$ cat src/rtl/dualram_fifo_ctrl.sv
// FIFO controller that drives an external 16x8 asynchronous dual-port RAM.
// It keeps wrap-bit pointers, registers the RAM read data, and reports status and error pulses.
module dualram_fifo_ctrl #(
    parameter int ADDR_WIDTH = 4,
    parameter int DEPTH      = 16,
    parameter int DATA_WIDTH = 8
) (
    input  logic                  clk,
    input  logic                  rst,
    input  logic                  push,
    input  logic [DATA_WIDTH-1:0] push_data,
    input  logic                  pop,
    output logic [DATA_WIDTH-1:0] pop_data,
    output logic                  pop_valid,
    output logic                  full,
    output logic                  empty,
    output logic [ADDR_WIDTH:0]   count,
    output logic                  overflow,
    output logic                  underflow,
    output logic                  ram_cs,
    output logic                  ram_rst,
    output logic                  ram_wr_enb,
    output logic [ADDR_WIDTH-1:0] ram_wr_addr,
    output logic [DATA_WIDTH-1:0] ram_wr_data,
    output logic                  ram_rd_enb,
    output logic [ADDR_WIDTH-1:0] ram_rd_addr,
    input  logic [DATA_WIDTH-1:0] ram_rd_data
);

    localparam int PW = ADDR_WIDTH + 1;

    if (DEPTH != (2 ** ADDR_WIDTH)) begin : g_bad_depth
        $error("dualram_fifo_ctrl: DEPTH must equal 2**ADDR_WIDTH");
    end

    logic [PW-1:0]         wr_ptr_q, wr_ptr_d;
    logic [PW-1:0]         rd_ptr_q, rd_ptr_d;
    logic [DATA_WIDTH-1:0] pop_data_q, pop_data_d;
    logic                  pop_valid_q, pop_valid_d;
    logic                  overflow_q, overflow_d;
    logic                  underflow_q, underflow_d;

    logic full_s, empty_s;
    logic push_acc, pop_acc;

    // Status derived purely from the registered pointers.
    always_comb begin
        empty_s = (wr_ptr_q == rd_ptr_q);
        full_s  = (wr_ptr_q[PW-1] != rd_ptr_q[PW-1]) &&
                  (wr_ptr_q[ADDR_WIDTH-1:0] == rd_ptr_q[ADDR_WIDTH-1:0]);
    end

    // When full, only the pop is taken; when empty, only the push is taken.
    always_comb begin
        push_acc = push & ~full_s;
        pop_acc  = pop & ~empty_s;
    end

    always_comb begin
        wr_ptr_d    = wr_ptr_q + PW'(push_acc);
        rd_ptr_d    = rd_ptr_q + PW'(pop_acc);
        pop_data_d  = pop_data_q;
        pop_valid_d = pop_acc;
        if (pop_acc) begin
            pop_data_d = ram_rd_data;
        end
        overflow_d  = push & ~push_acc;
        underflow_d = pop & ~pop_acc;
    end

    always_ff @(posedge clk) begin
        if (rst) begin
            wr_ptr_q    <= '0;
            rd_ptr_q    <= '0;
            pop_data_q  <= '0;
            pop_valid_q <= 1'b0;
            overflow_q  <= 1'b0;
            underflow_q <= 1'b0;
        end else begin
            wr_ptr_q    <= wr_ptr_d;
            rd_ptr_q    <= rd_ptr_d;
            pop_data_q  <= pop_data_d;
            pop_valid_q <= pop_valid_d;
            overflow_q  <= overflow_d;
            underflow_q <= underflow_d;
        end
    end

    // RAM strobes are gated by reset so the RAM never sees a stray access.
    always_comb begin
        ram_rst     = rst;
        ram_cs      = ~rst;
        ram_wr_enb  = push_acc & ~rst;
        ram_wr_addr = wr_ptr_q[ADDR_WIDTH-1:0];
        ram_wr_data = push_data;
        ram_rd_enb  = pop_acc & ~rst;
        ram_rd_addr = rd_ptr_q[ADDR_WIDTH-1:0];
    end

    always_comb begin
        pop_data  = pop_data_q;
        pop_valid = pop_valid_q;
        overflow  = overflow_q;
        underflow = underflow_q;
        full      = full_s;
        empty     = empty_s;
        count     = wr_ptr_q - rd_ptr_q;
    end

endmodule
$ cat config.mk
export PLATFORM = ihp-sg13g2
export DESIGN_NAME = dualram_fifo_ctrl
export DESIGN_NICKNAME = d
export VERILOG_FILES = /design/src/rtl/dualram_fifo_ctrl.sv
export SDC_FILE = /design/constraint.sdc
export NUM_CORES = 1
export LEC_CHECK = 0
export BUFFER_PORTS_ARGS = -buffer_cell sg13g2_buf_2
export CORE_AREA = 22 22 94 90
export DETAILED_ROUTE_END_ITERATION = 10
export DIE_AREA = 0 0 116 112
export MAX_ROUTING_LAYER = Metal4
export PLACE_DENSITY = 0.86
export SYNTH_ARGS = -nofsm -noshare
export SYNTH_HDL_FRONTEND = slang
export SYNTH_SLANG_ARGS = --single-unit
$ cat constraint.sdc
create_clock -name clk -period 1.75 [get_ports clk]
set_input_delay 0.0875 -clock clk [delete_from_list [all_inputs] [get_ports clk]]
set_output_delay 0.0875 -clock clk [all_outputs]
set_load 0.1 [all_outputs]
==> out/results.ini, run 1 <==
[outcome]
outcome = finished, final reports clean

[clock_tree]
cts_max_level = 2
numCtsBuffers = 5
ctsHoldBuffers = 0
clk_latency_ps = 190
root_buffer = buf_4
cts_buffer_depth = 2
cts_tree = built
cts-resized-gates = 0
post-cts-setup-buffers = 0
clock-sinks = 21
clk_pin_slew_ps = 50

[layout]
n_fill_cell = 248
diodes = 0
mostFrequentLayoutCells = buf_2, dfrbpq_1, tiehi
syn2layout_area_growth_pct = 23.5
multi_input_comb_area_um2 = 974
final_nets = 217
final_common_cell = buf_2
drive_gt1_share_pct = 32.8
seqCellArea_um2 = 1030

[routing]
drt_first_pass_iters = 4
via_per_inst = 5.31
metal4_length_um = 111
wl_mm = 4.55
vias = 1052
wl_metal2_mm = 2.64
drt-initial-drc-count = 47
drc = 0
wl_metal3_mm = 1.79
routedWlPerCell_um = 23.0
ant_nets = 0

[placed_design]
gp_congestion = 0.659
io_buffers = 41
dp_worst_setup_slack_ps = 196
dp_hpwl_mm = 3.70

[grt]
grt_pass1_vias = 1037
grt_pass1_wl_mm = 6.80
grt_max_degree = 9
overflow = 0
track_usage_pct = 6.76
antenna_found_initial = 0

[logic_synthesis]
ys_seq_area_share_pct = 46.6
ys_ff_latch = 21
syn-cell-area_um2 = 2210
ys.flop_type = dfrbpq_1
synth.distinct_cells = 23
syn_area_per_cell_um2 = 15.9
synth_cells = 139
yosysWarnings = 1

[power_and_ir_drop]
power_density_nw_per_um2 = 566
ir_worst_vdd_v = 0.00244
total_power_uw = 1540
leakage_uw = 0.130

[floorplan]
dieArea_um2 = 13000
start_util_pct = 48.0
core_um2 = 4600
nWellTaps = 0
ioPinCount = 58
chipWidth_um = 116
dieHeight_um = 112
core.rowCount = 17

[sta]
fin_tns_setup_ps = 0
worst_pin_slew_ps = 269
slew_headroom_pct = 89.3
skew_ps = 6.10
finalCritPeriodShare_pct = 87.6
timing.final.ws_setup_ps = 217
period_needed_ps = 1530
fmax_ghz = 0.653
rsz0062_at_grt = false
setup-violations-final = 0
finalHoldViolCount = 0
slew_viol_final = 0
drv_fanout = 0

[critical_path]
required_ps = 1660
crit_fanout = 8
path_class = flip-flop to output port
cp.arrival_ps = 1450
crit_path_end_kind = output port
critPathLaunchType = flip-flop

[worst_hold_path]
hold_class = primary input to flip-flop

[run]
maxCapViolations = 0

[cell families after synthesis]
kind of cell              after synthesis  share of synthesized area (%)
DFF                                    21                           46.6
xor gates and xnor gates               16                           10.5
muxes                                   2                           1.64
other                                   1                          0.329
buffers and inverters                  26                           8.96
and+or+nand+nor                        51                           20.7
AOI/OAI and AO/OA                      22                           11.3
[registers in the layout (all words and copies together), names as in the netlist]
register   flops
wr_ptr_q       5
rd_ptr_q       5
overflow       1
pop_valid      1
pop_data       8
underflow      1
[where the power goes]
part	switching, uW	internal [uW]
registers	28.2	704
logic	462	129
clock network	111	110
total	601	943
[worst max-delay path, cell delays in order, from the launching register on]
cell	delay, ps
dfrbpq_1	270
xnor2_1	200
nand4_1	200
buf_1	140
o21ai_1	170
nor2_1	70
buf_2	200
[routing by layer]
| layer | up-vias | track usage [%] | share of wire [%] |
|---|---|---|---|
| Metal1 | 546 | - | - |
| Metal4 | 0 | 0.0748 | 2.4 |
| Metal3 | 23 | 6.79 | 39 |
| Metal2 | 483 | 13.4 | 58 |
| Metal5 | - | - | 0 |
[final cells by class]
cell class	count	area share, %
Multi-Input combinational cell	91	35.7
Tie cell	21	5.59
Clock buffer	5	2.66
Inverter	4	0.798
Sequential cell	21	37.7
Timing Repair Buffer	53	16.9
Clock inverter	3	0.599
[through the flow]
stage | std cells | util, % | hold slack, ps | cell area, um2
final | 198 | 59.3 | 50.3 | 2730
after global routing | 198 | 59.3 | 46.0 | 2730
after CTS | 194 | 58.7 | 47.6 | 2700
after detailed placement | 186 | 56.7 | 175 | 2610
after global placement | 186 | 56.7 | 175 | 2610
after floorplan | 159 | - | 183 | 2350
[cell usage after synthesis (all sizes together), types with 2 or more instances]
cell type  instances  area share [%]
nor2b              5             2.1
nand4              3             1.5
xor2               4             2.6
nor2              13             4.3
mux2               2             1.6
nand2b             4             1.6
xnor2             12             7.9
nand2             20             7.9
dfrbpq            21              47
inv                4            0.99
a21oi             18             9.6
o21ai              4             1.6
buf               22             8.0
[final timing paths]
check	to	slack, ps	from	cells past startpoint
worst max-delay path	ram_wr_enb	220	rd_ptr_q[1]$_SDFF_PP0_	6
worst min-delay path	rd_ptr_q[3]$_SDFF_PP0_	50	rst	2
worst max register to register	pop_data[2]$_SDFFE_PP0P_	270	rd_ptr_q[1]$_SDFF_PP0_	8
worst min register to register	pop_data[7]$_SDFFE_PP0P_	300	pop_data[7]$_SDFFE_PP0P_	2
No activity file was read; power rests on OpenSTA's default activity.
==> inputs of run 2 (changes only) <==
- ABC_AREA: default -> 1
- CORE_AREA: 22 22 94 90 -> 22 22 93 89
- DIE_AREA: 0 0 116 112 -> 0 0 115 111
- PLACE_DENSITY: 0.86 -> 0.84
==> run 2 against run 1 <==
- sequential cell count unchanged
- sequential power decreased by 3.4%
- first-iteration DRC count decreased by 13%
- critical endpoint is now count[4]
- largest power group unchanged
==> out/results.ini, run 2 <==
[outcome]
outcome = finished, final reports clean  ; unchanged

[critical_path]
r2r-end = rd_ptr_q[4]$_SDFF_PP0_  ; was pop_data[2]$_SDFFE_PP0P_
crit_fanout = 7  ; was 8
path_class = flip-flop to output port  ; unchanged
reg2reg_slack_ps = 430  ; was 270 ps
path_cells = xor2_1 > nor2_2 > a221oi_1 > xnor2_1 > buf_2  ; was xnor2_1 > nand4_1 > buf_1 > o21ai_1 > nor2_1 > buf_2
critPathTopFamily = XOR/XNOR gates  ; was buffers and inverters
r2r_start = rd_ptr_q[3]$_SDFF_PP0_  ; was rd_ptr_q[1]$_SDFF_PP0_
critPathLaunchType = flip-flop  ; unchanged
crit_path_end_kind = output port  ; unchanged
required_ps = 1660  ; about the same
cp_slowest_stage_delay_ps = 270  ; about the same
reg2reg_depth = 8  ; unchanged
cp.arrival_ps = 1270  ; was 1450 ps
slowest_stage = dfrbpq_1  ; unchanged
critical_path_buf_inv_count = 1  ; was 2

[layout]
diodes = 0  ; unchanged
n_fill_cell = 266  ; was 248
drive_gt1_share_pct = 29.3  ; was 32.8%
syn2layout_area_growth_pct = 24.8  ; was 23.5%
final_nets = 217  ; unchanged
final_cells = 198  ; unchanged
final_common_cell = buf_2  ; unchanged
mostFrequentLayoutCells = buf_2, inv_1, dfrbpq_1, tiehi, o21ai_1  ; was buf_2, dfrbpq_1, tiehi
utilization_pct = 56.7  ; was 59.3%
largest_reg_flops = 8  ; unchanged

[logic_synthesis]
synth_top_area_share_pct = 50.0  ; was 46.6%
ys_seq_area_share_pct = 50.0  ; was 46.6%
synth_common_cells = dfrbpq_1, inv_1, buf_1, o21ai_1  ; was buf_1, dfrbpq_1, nor2_1, nand2_1, xnor2_1
ys_ff_latch = 21  ; unchanged
synth_area_leaders = dfrbpq_1, buf_1, inv_1  ; was dfrbpq_1, xnor2_1, buf_1
ys.flop_type = dfrbpq_1  ; unchanged
yosysMostFrequentCell = dfrbpq_1
syn_area_per_cell_um2 = 14.5  ; was 15.9 um2
syn-cell-area_um2 = 2060  ; was 2210 um2
synth.distinct_cells = 24  ; was 23
yosys.area.top_type = dfrbpq_1  ; unchanged
synth_cells = 142  ; was 139
yosysWarnings = 1  ; unchanged

[grt]
metal3_usage_pct = 7.65  ; was 6.79%
grt_pass1_wl_mm = 6.20  ; was 6.80 mm
top_usage_layer = Metal2  ; unchanged
metal2_usage_pct = 11.4  ; was 13.4%
antenna_found_initial = 0  ; unchanged
grt_max_degree = 9  ; unchanged
use_metal4_pct = 0  ; was 0.0748%
track_usage_pct = 6.45  ; was 6.76%
overflow = 0  ; unchanged
grt_pass1_vias = 1002  ; was 1037

[floorplan]
start_util_pct = 45.4  ; was 48.0%
dieArea_um2 = 12800  ; was 13000 um2
ioPinCount = 58  ; unchanged
chipWidth_um = 115  ; was 116 um
core_um2 = 4530  ; was 4600 um2
dieHeight_um = 111  ; was 112 um
core.rowCount = 17  ; unchanged
nWellTaps = 0  ; unchanged

[sta]
fmax_ghz = 0.736  ; was 0.653 GHz
rsz0062_at_grt = false  ; unchanged
worst_pin_slew_ps = 221  ; was 269 ps
drv_fanout = 0  ; unchanged
setup-violations-final = 0  ; unchanged
fin_tns_setup_ps = 0  ; unchanged
skew_ps = 2.48  ; was 6.10 ps
finalHoldViolCount = 0  ; unchanged
finalCritPeriodShare_pct = 77.7  ; was 87.6%
slew_headroom_pct = 91.2  ; was 89.3%
period_needed_ps = 1360  ; was 1530 ps
slew_viol_final = 0  ; unchanged

[clock_tree]
cts-resized-gates = 0  ; unchanged
numCtsBuffers = 5  ; unchanged
ctsHoldBuffers = 0  ; unchanged
clock-sinks = 21  ; unchanged
cts_buffer_depth = 2  ; unchanged
clk_pin_slew_ps = 40  ; was 50 ps
post-cts-setup-buffers = 0  ; unchanged
clk_latency_ps = 190  ; about the same
root_buffer = buf_4  ; unchanged
cts_max_level = 2  ; unchanged
cts_tree = built  ; unchanged

[placed_design]
io_buffers = 41  ; unchanged
gp_congestion = 0.644  ; was 0.659
place_inst = 190  ; was 186
dp_hpwl_mm = 3.44  ; was 3.70 mm

[worst_hold_path]
hold_class = primary input to flip-flop  ; unchanged
min_path_cells = 3  ; was 2
hp-start = push  ; was rst
hold_end = overflow$_SDFF_PP0_  ; was rd_ptr_q[3]$_SDFF_PP0_

[routing]
wl_mm = 4.07  ; was 4.55 mm
routedWlPerCell_um = 20.6  ; was 23.0 um
via_per_inst = 4.67  ; was 5.31
drt-initial-drc-count = 41  ; was 47
vias = 924  ; was 1052
drt_first_pass_iters = 4  ; unchanged
ant_nets = 0  ; unchanged
drc = 0  ; unchanged

[power_and_ir_drop]
leakage_uw = 0.134  ; was 0.130 uW
power_density_nw_per_um2 = 513  ; was 566 nW/um2
ir_worst_vdd_v = 0.00311  ; was 0.00244 V

[run]
maxCapViolations = 0  ; unchanged

run 2: cell count changes in the layout (fill, tap and decap cells not counted), moves of 4 or more:
cell,previous run,this run
inv_1,7,23
a21oi_2,9,0
o21ai_1,4,12
xnor2_1,12,4
nand2_2,8,3
nand3_1,1,6
nor2_1,13,8
nor3_1,0,5
buf_1,11,7
run 2: layout make-up:
| class | instances | area (um2) | share of cell area, % |
|---|---|---|---|
| Inverter | 23 | 131 | 5.08 |
| Clock buffer | 5 | 72.6 | 2.82 |
| Clock inverter | 3 | 16.3 | 0.636 |
| Sequential cell | 21 | 1030 | 40.0 |
| Timing Repair Buffer | 48 | 423 | 16.5 |
| Tie cell | 21 | 152 | 5.93 |
| Multi-Input combinational cell | 77 | 746 | 29.0 |
run 2: how the worst max path moves through the flow:
stage                                start                      to  slack (ps)  depth (start not counted)
floorplan           wr_ptr_q[3]$_SDFF_PP0_              ram_wr_enb          80                          7
finish              rd_ptr_q[3]$_SDFF_PP0_                count[4]         390                          5
global placement    rd_ptr_q[3]$_SDFF_PP0_  wr_ptr_q[4]$_SDFF_PP0_         460                          8
CTS                 rd_ptr_q[3]$_SDFF_PP0_                count[4]         360                          5
global route        rd_ptr_q[2]$_SDFF_PP0_              ram_rd_enb         200                          8
detailed placement  rd_ptr_q[3]$_SDFF_PP0_  rd_ptr_q[4]$_SDFF_PP0_         430                          8
run 2: where the power goes:
part           internal (uW)  switching, uW  total (uW)
sequential               693           13.5         707
clock                    110            110         220
combinational           74.5            316         391
run 2: routing by layer:
layer,wire [um],up-vias
Metal5,0,-
Metal4,47,0
Metal3,1810,14
Metal2,2220,376
Metal1,-,534
run 2: stage by stage:
stage | total power [uW] | setup slack, ps | area, um2 | hold slack, ps
global route | 1360 | 196 | 2570 | 63.9
finish | 1320 | 391 | 2570 | 65.2
global placement | 1110 | 463 | 2480 | 175
detailed placement | 1110 | 428 | 2480 | 175
CTS | 1330 | 363 | 2570 | 58.4
floorplan | 1060 | 81.7 | 2200 | 186
run 2: cell families (layout without fill, tap and decap cells):
kind of cell / Yosys count / in the layout / synth area share (%)
AOI/OAI and AO/OA: 24 / 24 / 10.8
xor gates and xnor gates: 7 / 7 / 4.93
buffers and inverters: 43 / 79 / 13.5
DFF: 21 / 21 / 50.0
other: 1 / 21 / 0.352
and+or+nand+nor: 46 / 46 / 20.4
run 2: worst min-delay path: stages:
cell,delay [ps]
buf_2,60
inv_1,40
nor3_1,40
